==> config.mk <==
export PLATFORM = asap7
export DESIGN_NAME = spi_mosi_tx_flat
export DESIGN_NICKNAME = d
export VERILOG_FILES = /design/src/rtl/spi_mosi_tx_if.sv /design/src/rtl/spi_mosi_tx.sv /design/src/flat_wrapper.sv
export SDC_FILE = /design/constraint.sdc
export NUM_CORES = 1
export LEC_CHECK = 0
export ABC_AREA = 1
export BUFFER_PORTS_ARGS = -buffer_cell BUFx3_ASAP7_75t_R
export CAP_MARGIN = 30
export CORE_MARGIN = 1
export CORE_UTILIZATION = 62
export CORNER = TC
export DETAILED_ROUTE_END_ITERATION = 16
export PLACE_DENSITY_LB_ADDON = 0.3
export SETUP_SLACK_MARGIN = 15.0
export SYNTH_ARGS = -nofsm -noshare
export SYNTH_HDL_FRONTEND = slang
export SYNTH_SLANG_ARGS = --single-unit
==> constraint.sdc <==
# times in ps, capacitances in fF
create_clock -name spi_clk -period 500 [get_ports spi_clk]
set_input_delay 75 -clock spi_clk [delete_from_list [all_inputs] [get_ports spi_clk]]
set_output_delay 75 -clock spi_clk [all_outputs]
set_load 5 [all_outputs]
==> src/rtl/spi_mosi_tx_if.sv <==
// rtl/spi_mosi_tx_if.sv - word handshake and serial output bundle for spi_mosi_tx
interface spi_mosi_tx_if #(
  parameter int DSIZE = 8
);
  logic             spi_cs;
  logic             data_av;
  logic             read_req;
  logic [DSIZE-1:0] spi_mosi_in;
  logic             spi_mosi_out;
  logic             data_ack;
  logic             busy;
  logic             word_done;
  logic             aborted;

  modport master (
    output spi_cs, data_av, read_req, spi_mosi_in,
    input  spi_mosi_out, data_ack, busy, word_done, aborted
  );

  modport slave (
    input  spi_cs, data_av, read_req, spi_mosi_in,
    output spi_mosi_out, data_ack, busy, word_done, aborted
  );
endinterface

==> src/rtl/spi_mosi_tx.sv <==
// rtl/spi_mosi_tx.sv - parallel-to-serial MOSI shifter with back-to-back words and cs abort
module spi_mosi_tx #(
  parameter int DSIZE      = 8,
  parameter bit MSB_FIRST  = 1'b0,
  parameter bit IDLE_LEVEL = 1'b0
) (
  input logic spi_clk,
  input logic spi_rst_n,
  spi_mosi_tx_if.slave bus
);
  localparam int CW = $clog2(DSIZE);
  localparam logic [CW-1:0] LAST = CW'(DSIZE - 1);

  typedef enum logic [1:0] {IDLE, ARM, SHIFT} state_t;

  state_t           state, state_nxt;
  logic [DSIZE-1:0] shreg, shreg_nxt;
  logic [CW-1:0]    cnt, cnt_nxt, idx;
  logic             out_q, out_nxt;
  logic             ack_q, ack_nxt;
  logic             done_q, done_nxt;
  logic             abrt_q, abrt_nxt;
  logic             cap, last_bit;

  assign cap      = bus.data_av & ~bus.read_req;
  assign last_bit = (cnt == LAST);
  // cnt is the position within the word; idx maps it to a bit of the held word
  assign idx      = MSB_FIRST ? (LAST - cnt) : cnt;

  always_ff @(posedge spi_clk or negedge spi_rst_n) begin
    if (!spi_rst_n) begin
      state  <= IDLE;
      shreg  <= '0;
      cnt    <= '0;
      out_q  <= IDLE_LEVEL;
      ack_q  <= 1'b0;
      done_q <= 1'b0;
      abrt_q <= 1'b0;
    end else begin
      state  <= state_nxt;
      shreg  <= shreg_nxt;
      cnt    <= cnt_nxt;
      out_q  <= out_nxt;
      ack_q  <= ack_nxt;
      done_q <= done_nxt;
      abrt_q <= abrt_nxt;
    end
  end

  always_comb begin
    state_nxt = state;
    case (state)
      IDLE:    if (bus.spi_cs && cap) state_nxt = ARM;
      ARM:     if (!bus.spi_cs) state_nxt = SHIFT;
      SHIFT: begin
        if (bus.spi_cs)    state_nxt = IDLE;
        else if (last_bit) state_nxt = cap ? SHIFT : IDLE;
      end
      default: state_nxt = IDLE;
    endcase
  end

  always_comb begin
    shreg_nxt = shreg;
    cnt_nxt   = cnt;
    out_nxt   = out_q;
    ack_nxt   = 1'b0;
    done_nxt  = 1'b0;
    abrt_nxt  = 1'b0;
    case (state)
      IDLE: begin
        out_nxt = IDLE_LEVEL;
        cnt_nxt = '0;
        if (bus.spi_cs && cap) begin
          shreg_nxt = bus.spi_mosi_in;
          ack_nxt   = 1'b1;
        end
      end
      ARM: begin
        if (bus.spi_cs) begin
          out_nxt = IDLE_LEVEL;
        end else begin
          out_nxt = shreg[idx];
          cnt_nxt = cnt + 1'b1;
        end
      end
      SHIFT: begin
        if (bus.spi_cs) begin
          abrt_nxt  = 1'b1;
          out_nxt   = IDLE_LEVEL;
          cnt_nxt   = '0;
          shreg_nxt = '0;
        end else begin
          out_nxt = shreg[idx];
          if (last_bit) begin
            // reload here so the next word's first bit follows with no gap
            done_nxt = 1'b1;
            cnt_nxt  = '0;
            if (cap) begin
              shreg_nxt = bus.spi_mosi_in;
              ack_nxt   = 1'b1;
            end
          end else begin
            cnt_nxt = cnt + 1'b1;
          end
        end
      end
      default: begin
        out_nxt = IDLE_LEVEL;
        cnt_nxt = '0;
      end
    endcase
  end

  assign bus.spi_mosi_out = out_q;
  assign bus.data_ack     = ack_q;
  assign bus.word_done    = done_q;
  assign bus.aborted      = abrt_q;
  assign bus.busy         = (state == ARM) || (state == SHIFT);
endmodule

==> src/flat_wrapper.sv <==
// flat-port wrapper written by rule: the top's interface ports become plain ports
module spi_mosi_tx_flat 
#(
  parameter int DSIZE      = 8,
  parameter bit MSB_FIRST  = 1'b0,
  parameter bit IDLE_LEVEL = 1'b0
)
  (spi_clk, spi_rst_n, bus_spi_cs, bus_data_av, bus_read_req, bus_spi_mosi_in, bus_spi_mosi_out, bus_data_ack, bus_busy, bus_word_done, bus_aborted);
  spi_mosi_tx_if #(.DSIZE(DSIZE)) bus_i ();
  input logic spi_clk;
  input logic spi_rst_n;
  input wire logic [$bits(bus_i.spi_cs)-1:0] bus_spi_cs;
  input wire logic [$bits(bus_i.data_av)-1:0] bus_data_av;
  input wire logic [$bits(bus_i.read_req)-1:0] bus_read_req;
  input wire logic [$bits(bus_i.spi_mosi_in)-1:0] bus_spi_mosi_in;
  output wire logic [$bits(bus_i.spi_mosi_out)-1:0] bus_spi_mosi_out;
  output wire logic [$bits(bus_i.data_ack)-1:0] bus_data_ack;
  output wire logic [$bits(bus_i.busy)-1:0] bus_busy;
  output wire logic [$bits(bus_i.word_done)-1:0] bus_word_done;
  output wire logic [$bits(bus_i.aborted)-1:0] bus_aborted;
  assign bus_i.spi_cs = bus_spi_cs;
  assign bus_i.data_av = bus_data_av;
  assign bus_i.read_req = bus_read_req;
  assign bus_i.spi_mosi_in = bus_spi_mosi_in;
  assign bus_spi_mosi_out = bus_i.spi_mosi_out;
  assign bus_data_ack = bus_i.data_ack;
  assign bus_busy = bus_i.busy;
  assign bus_word_done = bus_i.word_done;
  assign bus_aborted = bus_i.aborted;
  spi_mosi_tx #(.DSIZE(DSIZE), .MSB_FIRST(MSB_FIRST), .IDLE_LEVEL(IDLE_LEVEL)) u_core (.spi_clk(spi_clk), .spi_rst_n(spi_rst_n), .bus(bus_i));
endmodule
==> results of run 1 <==
area by class of cell:
cell class / count / area (sq um)
multi-input cells: 77 / 9.623
fillers: 149 / 6.546
flip-flops and latches: 17 / 6.444
repair buffers: 17 / 1.487
inverters: 24 / 1.181
well taps: 38 / 1.108
tie cells: 17 / 0.7436
clock buffers: 4 / 0.2916
metrics by stage:
stage	setup slack, ps	cell area, sq um
floorplan	261.6	18.88
global route	159.5	20.88
finish	170.4	20.88
global placement	196.9	20.59
CTS	169.3	20.88
detailed placement	192.1	20.59
logic make-up (layout without fill, tap and decap cells):
logic type      count (synthesis)  count (layout)  synth area share (%)
compound gates                 33              33                 20.05
flops                          17              17                 35.45
other cells                     1              17                0.2406
simple gates                   43              43                 32.00
xor+xnor                        1               1                0.8821
buf+inv                        29              45                 11.39
how the worst max path moves through the flow:
stage / start / endpoint / slack [ps] / cells after the start
2_1_floorplan: u_core.state[1] / bus_busy / 262 / 4
3_3_place_gp: bus_spi_cs / u_core.shreg[1] / 197 / 7
3_5_place_dp: bus_spi_cs / u_core.shreg[7] / 192 / 7
4_1_cts: u_core.state[0] / bus_busy / 169 / 5
5_1_grt: u_core.state[0] / bus_busy / 160 / 5
6_report: u_core.state[0] / bus_busy / 170 / 5
metal layers:
| layer | up-vias | share of wire, % | GRT usage, % |
|---|---|---|---|
| M1 | 438 | - | - |
| M5 | 0 | 3.6 | 2.535 |
| M2 | 560 | 37 | 13.41 |
| M4 | 10 | 9.3 | 2.632 |
| M6 | 0 | 0 | 0 |
| M7 | - | 0 | 0 |
| M3 | 42 | 50 | 10.95 |
power by group through the flow:
stage               Clock [uW]  Sequential, uW  Combinational, uW
floorplan                    0            69.8                172
global placement             0            78.6                165
finish                    20.5            77.6                166
CTS                       20.5            77.9                167
global route              21.6            79.1                174
detailed placement           0            79.2                167
critical path, delay by kind of cell, from the launching register on:
kind / cells / cell delay [ps]
flops: 1 / 98
buf+inv: 3 / 79
simple gates: 2 / 32
registers in the layout, indices dropped and copies added (netlist names):
register	count
u_core.bus.word_done	1
u_core.shreg	8
u_core.bus.data_ack	1
u_core.state	2
u_core.bus.aborted	1
u_core.bus.spi_mosi_out	1
u_core.cnt	3
cells in the final DEF, fill, tap and decap left out:
cell type     n
DFFASRHQNx1  17
INVx2         3
OAI21x1       4
OA21x2       10
NOR3x1        9
AOI211x1      2
NOR2x2       11
AO32x1        1
AO21x1        6
INVx3         3
OR3x1         1
INVx1        18
NAND3x2       1
BUFx3        17
NOR2x1        7
AND2x2        1
NOR3x2        1
AOI21x1      10
AND2x4        2
TIEHIx1      17
BUFx2         4
NAND2x1       3
NAND2x2       4
XOR2x2        1
AND3x1        3
==> summary.md, run 1 <==
| Metric | Value |
|---|---|
| HPWL Detailed | `213 um` |
| Die width | `7.415 um` |
| Worst-path fanout max | `9` |
| Most frequent cell after synthesis | `INVx1` |
| ANT cells | `0` |
| Syn avg cell area | `0.1466 sq um` |
| I/O Pins | `18` |
| Final hold slack | `24.64 ps` |
| # DRC | `0` |
| YS warnings | `1` |
| Ranking of synthesized cells by area | `DFFASRHQNx1 (35%), NOR2x2 (8.8%), NOR3x1 (7.9%)` |
| Length of routed M3 wiring | `123 um` |
| Share of cells above drive strength 1 | `37.18%` |
| Critical Path AT | `255 ps` |
| # rows | `19` |
| Sequential power share | `29.4%` |
| Register clock-pin slew on the reported worst setup and hold paths | `30 ps` |
| WL/cell | `1.278 um` |
| Worst setup EP type | `primary output` |
| Worst Path Required | `425 ps` |
| Mapped Cells | `124` |
| Post-layout util | `76.13%` |
| Vias in the first global route | `1001` |
| Routability cong. | `0.5104` |
| Hold Path Class | `input pin to async pin` |
| Dominant synthesized flop cell | `DFFASRHQNx1` |
| Worst rel slew slack | `64.16%` |
| GR Util All Layers | `5.976%` |
| Count of state elements after synthesis | `17` |
| H-tree depth | `1` |
| Logic pwr share | `62.8%` |
| Pwr Total | `263.9 uW` |
| Resized cells post-CTS | `0` |
| Buffers on Ports | `17` |
| Yosys top cell area share | `35.45%` |
| Nets | `170` |
| ANT nets after route | `0` |
| Setup TNS | `0 ps` |
| Clk root buf | `BUFx2` |
| Final Max Slew Viols | `0` |
| Slowest stage cell, crit path | `DFFASRHQNx1` |
| Setup Buffers After CTS | `0` |
| FF-to-FF End | `u_core.shreg[7]` |
| Worst Setup Start Kind | `flip-flop` |
| Fin cells | `194` |
| Clk buf depth | `2` |
| Vias per inst | `5.412` |
| Grt total ovfl | `0` |
| Vias | `1050` |
| DIE HEIGHT | `7.415 um` |
| Clock Latency Late Sink | `44 ps` |
| DRT iter0 DRCs | `34` |
| Starting density of the core | `66.29%` |
| Worst slew pin tran | `114.7 ps` |
| Sequential area share after synthesis | `35.45%` |
| Pleak | `0.01318 uW` |
| Routed wire length | `248 um` |
| Maximum VDD drop | `5483 uV` |
| Synth async-reset ratio | `100.0%` |
| CP peak stage delay | `98 ps` |
| NetSw | `133.2 uW` |
| Final hold vios | `0` |
| Cts hold-fix bufs | `0` |
| Clock Skews | `3.596 ps` |
| Clock sink count | `17` |
| Power Dens Cells | `12640 nW/um^2` |
| Number of distinct library cells after synthesis | `26` |
| FF-to-FF path depth | `5` |
| Area delta synth->final | `14.84%` |
| Final setup violation count | `0` |
| CTS Buf Count | `3` |
| Critical Path, Cell by Cell | `INVx3 -> NOR2x1 -> INVx2 -> NAND2x2 -> BUFx3` |
| Max Clk Rate | `3034 MHz` |
| Placed Cells | `190` |
| Mapped cell area | `18.18 sq um` |
| CTS tree | `done` |
| First-pass GRT wire length | `433 um` |
| M2 Wirelength | `92 um` |
| Fin crit period | `329.6 ps` |
| Synth top cells by count | `INVx1 (18), DFFASRHQNx1 (17), NOR2x2 (11), AOI21x1 (10), OA21x2 (10)` |
| MaxCap Viol Count | `0` |
| Core area | `27.43 sq um` |
| Status | `finished, final reports clean` |
| M4 routed WL | `23 um` |
| Synth area leader | `DFFASRHQNx1` |
| RSZ-0062 raised after global routing | `false` |
| R2r setup slk | `209 ps` |
| Router iterations before antenna repair | `2` |
| Die area | `54.98 sq um` |
| RR Startpoint | `u_core.state[0]` |
| Switching share of total power | `50.48%` |
| P_int | `130.7 uW` |
| Critical path class | `flip-flop to primary output` |
| Clock share of power | `7.8%` |
| Largest net degree at the start of global routing | `18` |
| Period utilization | `65.93%` |
(Power assumes the default switching activity.)
==> run 2, diff against run 1 <==
--- a/config.mk
+++ b/config.mk
@@ -9,7 +9,7 @@
 export BUFFER_PORTS_ARGS = -buffer_cell BUFx3_ASAP7_75t_R
 export CAP_MARGIN = 30
 export CORE_MARGIN = 1
-export CORE_UTILIZATION = 62
+export CORE_UTILIZATION = 52
 export CORNER = TC
 export DETAILED_ROUTE_END_ITERATION = 16
 export PLACE_DENSITY_LB_ADDON = 0.3
==> constraint.sdc (replaced) <==
# times in ps, capacitances in fF
create_clock -name spi_clk -period 300 [get_ports spi_clk]
set_input_delay 45 -clock spi_clk [delete_from_list [all_inputs] [get_ports spi_clk]]
set_output_delay 45 -clock spi_clk [all_outputs]
set_load 5 [all_outputs]
==> summary.md, run 2 (synthesis results as in run 1) <==
| Metric | Value |
|---|---|
| Status | `finished, final reports clean` |
| Fin crit period | `274.7 ps` |
| Multi-input logic area | `9.623 sq um` |
| Area delta synth->final | `18.85%` |
| Final Cell Area | `21.61 sq um` |
| Largest Register | `u_core.shreg` |
| Clk root buf | `BUFx2` |
| Share of cells above drive strength 1 | `40.49%` |
| Final hold slack | `10.80 ps` |
| RSZ-0062 raised after global routing | `false` |
| Critical path class | `flip-flop to primary output` |
| Filler cell count | `178` |
| # rows | `21` |
| MaxCap Viol Count | `0` |
| First-pass GRT wire length | `487 um` |
| Setup TNS | `0 ps` |
| Clock Skews | `3.238 ps` |
| CP peak stage delay | `79 ps` |
| CTS Buf Count | `3` |
| I/O Pins | `18` |
| Largest registers | `u_core.shreg: 8 flops, u_core.cnt: 3 flops, u_core.state: 2 flops` |
| H-tree depth | `1` |
| Worst-path fanout max | `9` |
| Clock Latency Late Sink | `44 ps` |
| Nets | `177` |
| Period utilization | `91.57%` |
| Core area | `33.37 sq um` |
| Worst setup EP type | `primary output` |
| Clock share of power | `7.5%` |
| Worst rel slew slack | `81.07%` |
| ANT cells | `0` |
| WL/cell | `1.341 um` |
| Crit-path leading delay family | `flip-flops` |
| Vias in the first global route | `1097` |
| Starting density of the core | `54.48%` |
| ANT nets after route | `0` |
| Max Used Layer | `M5` |
| Critical Path AT | `230 ps` |
| Critical Path, Cell by Cell | `INVx3 -> NOR2x1 -> INVx2 -> NAND2x2 -> BUFx3` |
| Setup ws final | `25.29 ps` |
| Most frequent cells in the layout | `BUFx3 (23), INVx1 (17), DFFASRHQNx1 (17), TIEHIx1 (17), NOR2x2 (11)` |
| Logic pwr share | `67.3%` |
| Routability cong. | `0.4944` |
| Buffers on Ports | `17` |
| Clock sink count | `17` |
| Clk buf depth | `2` |
| Register clock-pin slew on the reported worst setup and hold paths | `30 ps` |
| # DRC | `0` |
| Grt total ovfl | `0` |
| Sequential power share | `25.2%` |
| P_int | `231.2 uW` |
| M4 routed WL | `21 um` |
| Die width | `7.913 um` |
| Largest net degree at the start of global routing | `18` |
| NetSw | `228.4 uW` |
| DRT iter0 DRCs | `17` |
| DP Worst Slack | `51.99 ps` |
| Final setup violation count | `0` |
| Router iterations before antenna repair | `2` |
| Maximum VDD drop | `10830 uV` |
| Max Clk Rate | `3640 MHz` |
| Die area | `62.62 sq um` |
| Vias per inst | `5.473` |
| Routed wire length | `275 um` |
| Length of routed M3 wiring | `133 um` |
| Placed Area | `20.97 sq um` |
| Slowest stage cell, crit path | `DFFASRHQNx1` |
| GR Util All Layers | `6.291%` |
| Worst slew pin tran | `60.59 ps` |
| Register area | `6.444 sq um` |
| Worst Setup Start Kind | `flip-flop` |
| WP buf/inv | `3` |
| Number of flip-flops in the largest register | `8` |
| DIE HEIGHT | `7.913 um` |
| Vias | `1122` |
| Power Dens Cells | `21270 nW/um^2` |
| CTS tree | `done` |
| Final hold vios | `0` |
| Most common cell after layout, fill and taps aside | `BUFx3` |
| Final Max Slew Viols | `0` |
| Switching share of total power | `49.70%` |
| Worst Path Required | `255 ps` |
| HPWL Detailed | `225.5 um` |
| Pleak | `0.01415 uW` |
| Hold Path Class | `input pin to async pin` |
| M2 Wirelength | `109 um` |
run 2: final cells by class:
type	instances	share of cell area, %
multi-input cells	77	44.53
repair buffers	24	9.649
tie cells	17	3.441
inverters	24	5.533
clock buffers	4	1.350
well taps	42	5.668
flip-flops and latches	17	29.82
run 2: repair_timing:
action	in CTS	in global routing
hold endpoints to repair	17	0
endpoints found under the setup margin	1	1
pin swaps	0	0
hold buffers	1	0
setup buffers	3	0
gates resized for setup	0	1
run 2: stage by stage:
step	cells	util, %	power, uW
floorplan	140	-	402.9
global route	205	64.74	477.5
finish	205	64.74	459.6
CTS	205	64.70	460.5
global placement	197	62.82	413.7
detailed placement	197	62.82	418.2
run 2: power by group through the flow:
stage	registers, uW	logic, uW	clock network (uW)
after floorplan	116	287	0
after global placement	123	290	0
after detailed placement	124	294	0
after CTS	116	309	35.3
after global routing	117	323	37.1
final	116	309	34.7
run 2: path summary, 6_finish.rpt:
path                                  from                 end  slack [ps]  cells past startpoint
max in group asynchronous        spi_rst_n     u_core.shreg[2]         269                      2
max reg2reg                u_core.state[0]     u_core.shreg[2]          49                      6
min reg2reg                u_core.shreg[3]     u_core.shreg[3]          71                      3
min in group spi_clk            bus_spi_cs  u_core.bus.aborted          21                      2
max                        u_core.state[0]            bus_busy          25                      5
min                              spi_rst_n     u_core.state[1]          11                      2
run 2: routing by layer:
| layer | vias up | track usage [%] |
|---|---|---|
| M7 | - | 0 |
| M1 | 452 | - |
| M2 | 613 | 14.36 |
| M6 | 0 | 0 |
| M4 | 9 | 2.342 |
| M3 | 48 | 12.10 |
| M5 | 0 | 2.143 |
==> run 3, diff against run 2 <==
--- a/config.mk
+++ b/config.mk
@@ -13,6 +13,7 @@
 export CORNER = TC
 export DETAILED_ROUTE_END_ITERATION = 16
 export PLACE_DENSITY_LB_ADDON = 0.3
+export RECOVER_POWER = 50
 export SETUP_SLACK_MARGIN = 15.0
 export SYNTH_ARGS = -nofsm -noshare
 export SYNTH_HDL_FRONTEND = slang
==> summary.md, run 3 (synthesis results as in run 1) <==
| Metric | Value |
|---|---|
| Router iterations before antenna repair | `2` |
| Final Cell Area | `21.45 sq um` |
| # DRC | `0` |
| MaxCap Viol Count | `0` |
| M4 routed WL | `18 um` |
| RSZ-0062 raised after global routing | `false` |
| Largest registers | `u_core.shreg: 8 flops, u_core.cnt: 3 flops, u_core.state: 2 flops` |
| Critical path class | `flip-flop to primary output` |
| Clock sink count | `17` |
| CTS tree | `done` |
| Worst Setup Start Kind | `flip-flop` |
| Clk buf depth | `2` |
| Vias per inst | `5.429` |
| Vias in the first global route | `1097` |
| Period utilization | `91.39%` |
| Final setup violation count | `0` |
| Routed wire length | `276 um` |
| Nets | `177` |
| Fin cells | `205` |
| I/O Pins | `18` |
| Hold Path Class | `input pin to async pin` |
| Placed Area | `20.97 sq um` |
| Worst Path Required | `255 ps` |
| Final hold vios | `0` |
| WL/cell | `1.346 um` |
| Vias | `1113` |
| DRT iter0 DRCs | `24` |
| Routability cong. | `0.4944` |
| Core area | `33.37 sq um` |
| Filler cell count | `177` |
| Power Dens Cells | `21280 nW/um^2` |
| Starting density of the core | `54.48%` |
| ANT cells | `0` |
| Share of cells above drive strength 1 | `39.88%` |
| Clock Latency Late Sink | `45 ps` |
| Length of routed M3 wiring | `136 um` |
| First-pass GRT wire length | `487 um` |
| Die area | `62.62 sq um` |
| M2 Wirelength | `110 um` |
| CTS Buf Count | `3` |
| HPWL Detailed | `225.5 um` |
| Max Clk Rate | `3647 MHz` |
| Status | `finished, final reports clean` |
| Register clock-pin slew on the reported worst setup and hold paths | `30 ps` |
| GR Util All Layers | `6.291%` |
| Final Max Slew Viols | `0` |
| Worst rel slew slack | `75.45%` |
| Worst-path fanout max | `9` |
| ANT nets after route | `0` |
| Largest Register | `u_core.shreg` |
| Die width | `7.913 um` |
| Fin crit period | `274.2 ps` |
| H-tree depth | `1` |
| Final hold slack | `17.93 ps` |
| Setup TNS | `0 ps` |
| Worst setup EP type | `primary output` |
| Area delta synth->final | `17.96%` |
| Worst slew pin tran | `78.57 ps` |
| Most common cell after layout, fill and taps aside | `BUFx3` |
| Most frequent cells in the layout | `BUFx3 (21), INVx1 (17), DFFASRHQNx1 (17), TIEHIx1 (17), NOR2x2 (11)` |
| Buffers on Ports | `17` |
| Placed Cells | `197` |
| Post-layout util | `64.26%` |
| Largest net degree at the start of global routing | `18` |
| Clock Skews | `3.389 ps` |
| Maximum VDD drop | `10800 uV` |
| DIE HEIGHT | `7.913 um` |
| Clk root buf | `BUFx2` |
| Number of flip-flops in the largest register | `8` |
| Critical Path AT | `229 ps` |
| # rows | `21` |
| Grt total ovfl | `0` |
| Pleak | `0.01399 uW` |
[run 3: final timing paths]
check | from | end | slack [ps] | cells past startpoint
min | spi_rst_n | u_core.state[1] | 18 | 2
max reg2reg | u_core.state[0] | u_core.shreg[1] | 43 | 6
max in group asynchronous | spi_rst_n | u_core.shreg[2] | 258 | 2
min in group spi_clk | bus_spi_cs | u_core.bus.aborted | 21 | 2
min reg2reg | u_core.shreg[3] | u_core.shreg[3] | 71 | 3
max | u_core.state[0] | bus_busy | 26 | 5
[run 3: report_power, final]
part	total (uW)	switching (uW)	internal, uW	leakage, uW
clock network	34.9	21.2	13.6	0.000273
registers	116	16.8	99.0	0.00285
logic	306	189	117	0.0109
total	456	227	230	0.0140
[run 3: area by class of cell]
class | instances | area [sq um] | area share, %
Sequential cell | 17 | 6.444 | 30.05
Clock buffer | 4 | 0.2916 | 1.360
Tap cell | 42 | 1.225 | 5.710
Multi-Input combinational cell | 77 | 9.492 | 44.26
Tie cell | 17 | 0.7436 | 3.467
Timing Repair Buffer | 24 | 2.056 | 9.585
Inverter | 24 | 1.196 | 5.574
[run 3: worst max-delay path, cell delays in order, from the launching register on]
cell	delay [ps]
DFFASRHQNx1	79
INVx3	21
NOR2x1	16
INVx2	25
NAND2x2	15
BUFx3	26
[run 3: through the flow]
step,worst slack (ps),total power (uW)
floorplan,63.64,402.9
global placement,55.48,413.7
detailed placement,51.99,418.2
CTS,23.98,460.5
global route,17.14,473.9
finish,25.82,456.5
[run 3: routing by layer]
layer	share of wire [%]	up-vias	global-route usage (%)
M4	6.5	8	2.342
M7	0	-	0
M5	4.0	0	2.143
M3	49	34	12.10
M1	-	453	-
M2	40	618	14.36
M6	0	0	0
[run 3: timing repair]
| action | CTS | global route |
|---|---|---|
| setup buffers | 3 | 0 |
| hold buffers | 1 | 0 |
| endpoints found under the setup margin | 1 | 1 |
| gates resized for setup | 0 | 1 |
| endpoints found under the hold margin | 17 | 0 |
